==> src/rtl/rv_pipe_pkg.sv <==
// Shared RV64I pipeline definitions: opcodes, forward-select codes and the
// hazard controller's shadow-slot records.
package rv_pipe_pkg;

  localparam logic [6:0] OP_R      = 7'b0110011;
  localparam logic [6:0] OP_IMM    = 7'b0010011;
  localparam logic [6:0] OP_LOAD   = 7'b0000011;
  localparam logic [6:0] OP_STORE  = 7'b0100011;
  localparam logic [6:0] OP_BRANCH = 7'b1100011;
  localparam logic [6:0] OP_JALR   = 7'b1100111;
  localparam logic [6:0] OP_JAL    = 7'b1101111;
  localparam logic [6:0] OP_LUI    = 7'b0110111;
  localparam logic [6:0] OP_AUIPC  = 7'b0010111;

  localparam logic [1:0] FWD_RF    = 2'b00;
  localparam logic [1:0] FWD_EXMEM = 2'b10;
  localparam logic [1:0] FWD_MEMWB = 2'b01;

  typedef struct packed {
    logic [4:0] rs1;
    logic [4:0] rs2;
    logic [4:0] rd;
    logic       u1;
    logic       u2;
    logic       wr;
    logic       load;
  } reg_use_t;

  typedef struct packed {
    logic       v;
    logic [4:0] rd;
    logic       wr;
    logic       load;
    logic [4:0] rs1;
    logic [4:0] rs2;
    logic       u1;
    logic       u2;
  } ex_slot_t;

  typedef struct packed {
    logic       v;
    logic [4:0] rd;
    logic       wr;
    logic       load;
  } mem_slot_t;

  typedef struct packed {
    logic       v;
    logic [4:0] rd;
    logic       wr;
  } wb_slot_t;

  // The nearer producer (EX/MEM) always wins over MEM/WB.
  function automatic logic [1:0] fwd_sel(input logic mem_hit, input logic wb_hit);
    if (mem_hit)     return FWD_EXMEM;
    else if (wb_hit) return FWD_MEMWB;
    else             return FWD_RF;
  endfunction

endpackage

==> src/rtl/rv_reg_use.sv <==
// Register-use decode: which source registers an instruction reads and
// whether it writes a non-zero destination.
module rv_reg_use
  import rv_pipe_pkg::*;
(
  input  logic [31:0] instr,
  output reg_use_t    ru
);

  logic [6:0] opcode;
  logic       writes_rd;
  logic       unused_fields;

  assign opcode        = instr[6:0];
  assign unused_fields = ^{instr[31:25], instr[14:12]};

  always_comb begin
    ru        = '0;
    writes_rd = 1'b0;
    ru.rd     = instr[11:7];
    ru.rs1    = instr[19:15];
    ru.rs2    = instr[24:20];
    case (opcode)
      OP_R:      begin ru.u1 = 1'b1; ru.u2 = 1'b1; writes_rd = 1'b1; end
      OP_IMM:    begin ru.u1 = 1'b1; writes_rd = 1'b1; end
      OP_LOAD:   begin ru.u1 = 1'b1; writes_rd = 1'b1; ru.load = 1'b1; end
      OP_STORE:  begin ru.u1 = 1'b1; ru.u2 = 1'b1; end
      OP_BRANCH: begin ru.u1 = 1'b1; ru.u2 = 1'b1; end
      OP_JALR:   begin ru.u1 = 1'b1; writes_rd = 1'b1; end
      OP_JAL, OP_LUI, OP_AUIPC: writes_rd = 1'b1;
      default:   ;
    endcase
    // x0 is never a producer, so it can never raise a hazard or forward.
    ru.wr = writes_rd & (instr[11:7] != 5'd0);
  end

endmodule

==> src/rtl/hazard_ctrl.sv <==
// Pipeline hazard controller: shadow EX/MEM/WB register-use slots, load-use
// stall and branch-flush sequencing, forwarding selects, ID bypass, counters.
module hazard_ctrl
  import rv_pipe_pkg::*;
#(
  parameter int unsigned CNT_W = 32
) (
  input  logic             clk,
  input  logic             reset_n,
  input  logic [31:0]      id_instr,
  input  logic             id_valid,
  input  logic             br_taken,
  output logic             pc_write,
  output logic             ifid_write,
  output logic             ifid_flush,
  output logic             idex_bubble,
  output logic [1:0]       fwd_a,
  output logic [1:0]       fwd_b,
  output logic             id_byp_a,
  output logic             id_byp_b,
  output logic [CNT_W-1:0] stall_cnt,
  output logic [CNT_W-1:0] flush_cnt
);

  reg_use_t  id_ru;
  ex_slot_t  ex_q;
  mem_slot_t mem_q;
  wb_slot_t  wb_q;
  logic      lu;
  logic      unused_mem_load;

  assign unused_mem_load = mem_q.load;

  rv_reg_use u_reg_use (
    .instr (id_instr),
    .ru    (id_ru)
  );

  assign lu = id_valid & ex_q.v & ex_q.load & ex_q.wr &
              ((id_ru.u1 & (id_ru.rs1 == ex_q.rd)) |
               (id_ru.u2 & (id_ru.rs2 == ex_q.rd)));

  always_comb begin
    pc_write    = 1'b1;
    ifid_write  = 1'b1;
    ifid_flush  = 1'b0;
    idex_bubble = 1'b0;
    if (br_taken) begin
      ifid_flush  = 1'b1;
      idex_bubble = 1'b1;
    end else if (lu) begin
      pc_write    = 1'b0;
      ifid_write  = 1'b0;
      idex_bubble = 1'b1;
    end
  end

  assign fwd_a = fwd_sel(mem_q.v & mem_q.wr & (mem_q.rd == ex_q.rs1) & ex_q.u1,
                         wb_q.v  & wb_q.wr  & (wb_q.rd  == ex_q.rs1) & ex_q.u1);
  assign fwd_b = fwd_sel(mem_q.v & mem_q.wr & (mem_q.rd == ex_q.rs2) & ex_q.u2,
                         wb_q.v  & wb_q.wr  & (wb_q.rd  == ex_q.rs2) & ex_q.u2);

  assign id_byp_a = wb_q.v & wb_q.wr & (wb_q.rd == id_ru.rs1) & id_ru.u1;
  assign id_byp_b = wb_q.v & wb_q.wr & (wb_q.rd == id_ru.rs2) & id_ru.u2;

  always_ff @(posedge clk) begin
    if (!reset_n) begin
      ex_q      <= '0;
      mem_q     <= '0;
      wb_q      <= '0;
      stall_cnt <= '0;
      flush_cnt <= '0;
    end else begin
      wb_q  <= '{v: mem_q.v, rd: mem_q.rd, wr: mem_q.wr};
      mem_q <= '{v: ex_q.v, rd: ex_q.rd, wr: ex_q.wr, load: ex_q.load};
      // A bubble zeroes every field so a held instruction's register numbers
      // cannot steer the forward selects while its slot is empty.
      if (idex_bubble) begin
        ex_q <= '0;
      end else begin
        ex_q <= '{v: id_valid, rd: id_ru.rd, wr: id_ru.wr, load: id_ru.load,
                  rs1: id_ru.rs1, rs2: id_ru.rs2, u1: id_ru.u1, u2: id_ru.u2};
      end
      if (lu && !br_taken && stall_cnt != '1)
        stall_cnt <= stall_cnt + CNT_W'(1);
      if (br_taken && flush_cnt != '1)
        flush_cnt <= flush_cnt + CNT_W'(1);
    end
  end

endmodule

==> config.mk <==
export PLATFORM = ihp-sg13g2
export DESIGN_NAME = hazard_ctrl
export DESIGN_NICKNAME = d
export VERILOG_FILES = /design/src/rtl/rv_pipe_pkg.sv /design/src/rtl/rv_reg_use.sv /design/src/rtl/hazard_ctrl.sv
export SDC_FILE = /design/constraint.sdc
export NUM_CORES = 1
export LEC_CHECK = 0
export BUFFER_PORTS_ARGS = -buffer_cell sg13g2_buf_2
export CORE_MARGIN = 25
export CORE_UTILIZATION = 50
export CTS_BUF_LIST = sg13g2_buf_16
export DETAILED_ROUTE_END_ITERATION = 12
export PLACE_DENSITY = 0.82
export RECOVER_POWER = 50
export SLEW_MARGIN = 10
export SYNTH_ARGS = -nofsm -noshare
export SYNTH_HDL_FRONTEND = slang
export SYNTH_SLANG_ARGS = --single-unit
==> constraint.sdc <==
create_clock -name clk -period 3 [get_ports clk]
set_input_delay 0.45 -clock clk [delete_from_list [all_inputs] [get_ports clk]]
set_output_delay 0.45 -clock clk [all_outputs]
set_load 0.03 [all_outputs]
=== Word level (Yosys, flattened, before mapping) ===
Index checks and enable logic that the tools add are counted.

* Memory bits (writable): 0
* Bits of input ports: 36
* Memories: 0
* Register bits after elaboration: 98
* Memory bits (read-only): 0
* Latch bits: 0
* Logic and storage cells: 82
* Output and inout bits: 74

* Bitwise gates (word level): 23
* Add/sub/neg operators: 2
* Equal/unequal tests: 19
* Multipliers: 0
* Shifts and indexed selects: 0
* Div/mod/pow operators: 0
* Order comparisons: 0
* Mux-type cells: 13
* Reduce and logical (&&, ||, !) cells: 9

{| class="wikitable"
|+ Operators by type and width
! operator !! number
|-
| 32-bit by 1-bit adder with 32-bit output, second input constant || 2
|-
| 32-bit inequality test, second input constant || 2
|-
| 5-bit == test || 8
|-
| 1-bit bitwise AND || 21
|-
| 7-bit by 6-bit == test with 1-bit output, second input constant || 3
|-
| 7-bit == test, second input constant || 3
|-
| 7-bit by 5-bit == test with 1-bit output, second input constant || 2
|-
| 1-bit 2-to-1 mux || 11
|-
| 7-bit by 2-bit == test with 1-bit output, second input constant || 1
|-
| 7-bit OR reduction || 1
|-
| 6-bit OR reduction || 1
|-
| 5-bit nonzero test || 1
|-
| 2-bit 2-to-1 mux || 2
|-
| 1-bit logical AND || 3
|-
| 3-bit OR reduction || 1
|-
| 2-bit OR reduction || 1
|-
| 1-bit zero test || 1
|-
| 1-bit inverter || 1
|-
| 1-bit bitwise OR || 1
|}

=== Logic depth before layout (Yosys ltp) ===
Gate-level depths: netlist (run 1).

* Word-level depth: 9
* Mapped depth: 10
* Depth with buffers taken out: 6

=== Cells and area by module ===
Synthesis (run 1) repeated with hierarchy kept, for this count alone.

* Cell total of the unflattened synthesis: 541
* Area total of the unflattened synthesis: 9,306.0 µm²

{| class="wikitable"
|+ Modules (own cells, without submodules)
! module !! instances !! cells each !! sequential area each (µm²) !! area each (µm²)
|-
| hazard_ctrl || 1 || 510 || 4,800.9 || 9,046.6
|-
| rv_reg_use || 1 || 31 || 0.0 || 259.4
|}

=== Worst setup path before layout (run 1) ===
OpenSTA, ideal clock, no wires.

* Path type: input port to output port
* Start: in id_instr[3]
* End: out pc_write
* Data required time: 2.550 ns
* Stages on the path: 7
* Slack: 1.154 ns
* Buffers on the path: 2
* Arrival time: 1.396 ns
* Path through: nand3b_1 > nor4_2 > nand4_1 > buf_4 > nand2_1 > nand2_1 > buf_1

* Longest elaborated chain between the ends: 8
* Elaborated cells on any way between the ends: 16
* Those cells by class: 6 x eq/ne; 4 x mux; 4 x bitwise; 2 x reduce/logical

{| class="wikitable"
|+ RTL lines
! element !! RTL line !! RTL
|-
| from (decl) || hazard_ctrl.sv:10 || <nowiki>input logic [31:0] id_instr,</nowiki>
|-
| 7-bit by 6-bit == test with 1-bit output, or another cell as far along || rv_reg_use.sv:23 || <nowiki>case (opcode)</nowiki>
|-
| 6-bit OR reduction (no line) or 3-bit OR reduction (tied branches) || -- ||
|-
| 1-bit 2-to-1 mux || rv_reg_use.sv:23 ||
|-
| 1-bit bitwise AND (on tied branches) || hazard_ctrl.sv:40, hazard_ctrl.sv:41 ||
|-
| 1-bit bitwise OR (*) || hazard_ctrl.sv:40 || <nowiki>((id_ru.u1 & (id_ru.rs1 == ex_q.rd)) |</nowiki>
|-
| 1-bit bitwise AND (*) || hazard_ctrl.sv:39 || <nowiki>assign lu = id_valid & ex_q.v & ex_q.load & ex_q.wr &</nowiki>
|-
| 1-bit 2-to-1 mux (*) (2 in series) || -- ||
|-
| to (decl) || hazard_ctrl.sv:13 || <nowiki>output logic pc_write,</nowiki>
|}

Every way passes the cells marked *; elsewhere a longest branch is shown, timed or not.

=== Worst setup path in the final report (run 1) ===
* Start: in id_instr[3]
* End: reg stall_cnt[12]

* Longest elaborated chain between the ends: 8
* Elaborated cells on any way between the ends: 16
* Those cells by class: 6 x eq/ne; 2 x mux; 4 x bitwise; 4 x reduce/logical

{| class="wikitable"
|+ RTL lines
! element !! RTL line !! RTL
|-
| 7-bit by 6-bit == test with 1-bit output, or another cell as far along || rv_reg_use.sv:23 ||
|-
| 6-bit OR reduction (no line) or 3-bit OR reduction (tied branches) || -- ||
|-
| 1-bit 2-to-1 mux || rv_reg_use.sv:23 ||
|-
| 1-bit bitwise AND (on tied branches) || hazard_ctrl.sv:40, hazard_ctrl.sv:41 ||
|-
| 1-bit bitwise OR (*) || hazard_ctrl.sv:40 ||
|-
| 1-bit bitwise AND (*) || hazard_ctrl.sv:39 ||
|-
| 1-bit logical AND (*) (2 in series) || hazard_ctrl.sv:84 || <nowiki>if (lu && !br_taken && stall_cnt != '1)</nowiki>
|-
| to (signal assigned) || hazard_ctrl.sv:85 || <nowiki>stall_cnt <= stall_cnt + CNT_W'(1);</nowiki>
|-
| to (decl) || hazard_ctrl.sv:21 || <nowiki>output logic [CNT_W-1:0] stall_cnt,</nowiki>
|}

Marks and branches as above.
A chain may end at the register's enable or synchronous reset.

==> results of run 1 <==
## through the flow
step / cells / area, um2 / hold WS (ns) / utilization / worst slack [ns]
6_report: 776 / 11700 / 0.278 / 0.625 / 0.656
5_1_grt: 776 / 11700 / 0.293 / 0.625 / 0.441
4_1_cts: 776 / 11800 / 0.282 / 0.631 / 0.652
3_5_place_dp: 745 / 11000 / 0.272 / 0.586 / 0.435
3_3_place_gp: 745 / 11000 / 0.268 / 0.586 / 0.500
2_1_floorplan: 656 / 10300 / 0.260 / - / 1.15
## power by group through the flow
stage | Combinational (uW) | Sequential (uW) | Clock, uW
detailed placement | 104 | 1810 | 0
floorplan | 66.5 | 1810 | 0
finish | 106 | 1800 | 1220
global placement | 101 | 1810 | 0
global route | 118 | 1800 | 1300
CTS | 105 | 1800 | 1250
## placed cells by master, fill, tap and decap left out, drive strengths merged, types with 5 or more instances in the layout
master  instances
nor3           33
tiehi          98
and4           10
nand4          25
mux2           19
xnor2          52
nand2          22
and2           61
a21oi          17
dfrbpq         98
nor2b           5
nand3          26
o21ai           8
nand3b          6
nor4           18
a21o           10
xor2           17
inv            41
nor2           57
buf           142
## cell type report
cell class,instances,area [um2],share of cell area
inverters,27,147,0.0126
flip-flops and latches,98,4800,0.410
multi-input cells,397,4240,0.362
tie cells,98,711,0.0607
repair buffers,125,962,0.0821
clock inverters,14,76.2,0.00651
clock buffers,17,771,0.0659
## registers in the layout (all words and copies together) (netlist names)
name	cells
flush_cnt	32
wb_q	7
mem_q	7
ex_q	20
stall_cnt	32
## logic make-up after synthesis
logic type	after synthesis
XOR/XNOR	69
flip-flops	98
other	1
buffers and inverters	63
multiplexers	19
AND/OR/NAND/NOR	272
AO/OA/AOI/OAI	37
## worst max-delay path: stages
cell	delay, ns
buf_2	0.07
nand3b_1	0.23
nor4_2	0.25
nand4_1	0.34
a221oi_1	0.54
buf_1	0.27
nand3_1	0.13
mux2_1	0.15
## per-layer routing
layer   vias to the layer above  track usage  wire [um]
Metal2                     1882        0.193      10600
Metal1                     2288            -          -
Metal3                       96        0.101       7530
Metal4                        0      0.00185        478
Metal5                        -            0          0
## worst paths after layout
kind,startpoint,end,slack [ns]
worst max register to register,ex_q[15],stall_cnt[12],1.04
worst min register to register,ex_q[19],mem_q[7],0.28
worst max-delay path,id_instr[3],stall_cnt[12],0.66
worst min-delay path,ex_q[19],mem_q[7],0.28
==> impl_metrics.yaml, run 1 <==
drt:
  vias: 4266
  ant_nets: 0
  totalWireLength_um: 18600
  vias_per_cell: 5.50
  routedWlPerCell_um: 24.0
  dr.pass1.iters: 4
  drt_iter0_markers: 262
  drc: 0
sta:
  drv_fanout: 1
  finalCritPeriodShare: 0.781
  fin_skew_ns: 0.00507
  setup_viol: 0
  finalSetupTns_ns: 0
  relSlewSlack: 0.789
  fin_crit_ns: 2.34
  hold_viol: 0
  rsz0062_at_grt: "no"
  drv_slew: 0
  max_slew.worst_pin.slew_ns: 0.528
  max_freq_ghz: 0.427
critical_path:
  path_class: "in -> reg"
  cp-end-kind: "flip-flop"
  crit_path_start_kind: "input port"
  required_ns: 3.09
  cp_max_fo: 8
  reg2regPathDepth: 7
  critical_path_arrival_ns: 2.44
clock_tree:
  cts_made_buffers: 17
  post-cts-setup-buffers: 0
  post_cts_resized: 0
  cts_buffer_depth: 2
  cts_tree: "built"
  postCtsHoldBufs: 0
  clock-sinks: 98
  clk_latency_ns: 0.21
  clkTransAtPathRegs_ns: 0.02
  cts_max_level: 4
  root_buffer: "buf_16"
power:
  total_power_uw: 3130
  power_frac_clock: 0.391
  ir_drop_uv: 4370
  p_leak_uw: 0.492
  power_frac_comb: 0.034
  p_switching_uw: 469
  internal_power_uw: 2660
  switching_share: 0.150
  powerDensity_mw_per_mm2: 267
  seqPwrFrac: 0.575
synthesis:
  synth_area_leaders: "dfrbpq_1, xnor2_1, and2_1"
  synthCells: 559
  ys.flop_type: "dfrbpq_1"
  synth_comb_area_leader: "simple AND/OR/NAND/NOR gates"
  synth-xor-area-share: 0.104
  yosysMostFrequentCell: "dfrbpq_1"
  synth.distinct_cells: 31
  syn_area_mm2: 0.00960
  synth_simple_gate_area_frac: 0.262
  synth_warnings: 1
  synth_top_area_cell: "dfrbpq_1"
  synth_compound_area_frac: 0.0399
  muxShareOfSynthArea: 0.0359
  synth_top_area_share: 0.500
  synthTopCellsByCount: "dfrbpq_1, and2_1, nor2_1"
  avgSynthCellArea_um2: 17.2
  ys_seq_area_frac: 0.500
  ys_ff_latch: 98
floorplanning:
  chipWidth_um: 189
  initial_core_util: 0.512
  num_io_pins: 110
  die_y_um: 189
  taps: 0
  dieArea_mm2: 0.0356
  core_area_mm2: 0.0187
  rows: 36
worst_hold_path:
  min_path_type: "reg -> reg"
  whs_path_depth: 1
layout:
  syn2layout_area_growth_pct: 22.0
  layout.nets: 800
  n_fill_cell: 992
  drive_gt1_frac: 0.0631
  antennaDiodeCount: 0
outcome:
  status: "finished with violations"
  violations: "fanout limit"
global_route:
  antenna_found_initial: 0
  grt_pass1_vias: 4240
  overflow: 0
  grt_usage: 0.0714
  grt_pass1_wl_um: 29200
  grt_max_degree: 17
run:
  cap_violations: 0
place:
  io_buffers: 99
  gp_congestion: 0.546
  post-dp-hpwl_um: 15200
Power figures use the tool's default switching activity.
==> inputs of run 2 (changes only) <==
==> constraint.sdc (replaced) <==
create_clock -name clk -period 2.4 [get_ports clk]
set_input_delay 0.36 -clock clk [delete_from_list [all_inputs] [get_ports clk]]
set_output_delay 0.36 -clock clk [all_outputs]
set_load 0.03 [all_outputs]
==> impl_metrics.yaml, run 2 (synthesis gave the netlist of run 1 again) <==
sta:
  finalCritPeriodShare: 0.834
  fin_crit_ns: 2.00
  finalSetupTns_ns: 0
  max_slew.worst_pin.slew_ns: 0.471
  drv_slew: 0
  hold_viol: 0
  fin_skew_ns: 0.00590
  relSlewSlack: 0.812
  holdWs_ns: 0.298
  drv_fanout: 1
  rsz0062_at_grt: "no"
  setup_viol: 0
  max_freq_ghz: 0.500
critical_path:
  crit_path_start_kind: "input port"
  critical_path_arrival_ns: 1.64
  critPathLaunch: "id_instr[3]"
  cp-end-kind: "output pin"
  path_class: "in -> out"
  slowest_stage: "nor4_2"
  slowest_delay_ns: 0.25
  reg2reg_slack_ns: 0.58
  cp_max_fo: 5
  cpMostUsedCell: "buf_2"
  reg2regPathDepth: 6
  required_ns: 2.04
  path_cells: "buf_2 -> nand3b_1 -> nor4_2 -> nand4_1 -> buf_1 -> a21oi_1 -> or2_1 -> buf_2"
  r2r-start: "stall_cnt[0]"
  r2r-end: "stall_cnt[26]"
drt:
  drt-metal2-wl_um: 11100
  drc: 0
  metal4WireLength_um: 406
  wl_metal3_um: 7610
  dr.pass1.iters: 4
  ant_nets: 0
  top_layer_used: "Metal4"
  routedWlPerCell_um: 24.6
  vias_per_cell: 5.48
  totalWireLength_um: 19100
  drt_iter0_markers: 252
  vias: 4263
layout:
  reg_top3: "flush_cnt (32), stall_cnt (32), ex_q (20)"
  syn2layout_area_growth_pct: 22.2
  drive_gt1_frac: 0.0630
  final_cell_mix: "dfrbpq_1, tiehi, buf_1, and2_1, nor2_1"
  layout.nets: 802
  multi_input_area_mm2: 0.00424
  n_fill_cell: 1002
  fin_area_mm2: 0.0117
  antennaDiodeCount: 0
  register_area_mm2: 0.00480
clock_tree:
  clk_latency_ns: 0.22
  clkTransAtPathRegs_ns: 0.03
  clock-sinks: 98
  cts_tree: "built"
  postCtsHoldBufs: 0
  root_buffer: "buf_16"
  cts_made_buffers: 17
  post_cts_resized: 0
  post-cts-setup-buffers: 0
  cts_buffer_depth: 2
  cts_max_level: 4
floorplanning:
  num_io_pins: 110
  dieArea_mm2: 0.0356
  die_y_um: 189
  chipWidth_um: 189
  core_area_mm2: 0.0187
  taps: 0
  initial_core_util: 0.512
  rows: 36
power:
  p_leak_uw: 0.490
  powerDensity_mw_per_mm2: 334
  ir_drop_uv: 5530
worst_hold_path:
  min_to: "wb_q[6]"
  min_path_type: "reg -> reg"
  holdCritStartpoint: "mem_q[7]"
  whs_path_depth: 1
place:
  post-dp-hpwl_um: 15400
  gp_congestion: 0.547
  place_area_mm2: 0.0110
  io_buffers: 99
global_route:
  grt_usage: 0.0729
  grt_pass1_wl_um: 29900
  grt_pass1_vias: 4387
  grt_max_degree: 17
  overflow: 0
  antenna_found_initial: 0
run:
  cap_violations: 0
outcome:
  status: "finished with violations"
  violations: "fanout limit"
run 2: cell types whose count changed in the layout (fill, tap and decap cells not counted):
cell	delta
buf_1	+2
run 2: layout make-up:
cell class,instances,area share
Sequential cell,98,0.409
Multi-Input combinational cell,397,0.362
Timing Repair Buffer,127,0.0833
Clock buffer,17,0.0658
Tie cell,98,0.0607
Inverter,27,0.0125
Clock inverter,14,0.00650
run 2: routing by layer:
layer	vias to the layer above	track usage
Metal1	2290	-
Metal4	0	0.00173
Metal5	-	0
Metal2	1903	0.196
Metal3	70	0.105
run 2: through the flow:
| stage | total power [uW] | setup WS [ns] | cells | util |
|---|---|---|---|---|
| 3_3_place_gp | 2390 | 0.253 | 747 | 0.587 |
| 3_5_place_dp | 2390 | 0.248 | 747 | 0.587 |
| 2_1_floorplan | 2350 | 0.734 | 656 | - |
| 6_report | 3920 | 0.399 | 778 | 0.625 |
| 4_1_cts | 3940 | 0.413 | 778 | 0.632 |
| 5_1_grt | 4020 | 0.288 | 778 | 0.625 |
run 2: how the worst max path moves through the flow:
| stage | to | slack [ns] |
|---|---|---|
| after floorplan | pc_write | 0.73 |
| after global placement | stall_cnt[1] | 0.25 |
| after detailed placement | stall_cnt[2] | 0.25 |
| after CTS | idex_bubble | 0.41 |
| after global routing | idex_bubble | 0.29 |
| final | idex_bubble | 0.40 |
run 2: critical path, delay by kind of cell:
family                 cells  cell delay, ns
and+or+nand+nor            4            0.82
AOI/OAI and AO/OA          1            0.11
buffers and inverters      3            0.36
run 2: power breakdown:
part           total, uW  internal, uW  switching (uW)
Sequential          2250          2230            11.8
Clock               1540          1040             497
Combinational        133          47.6            85.4
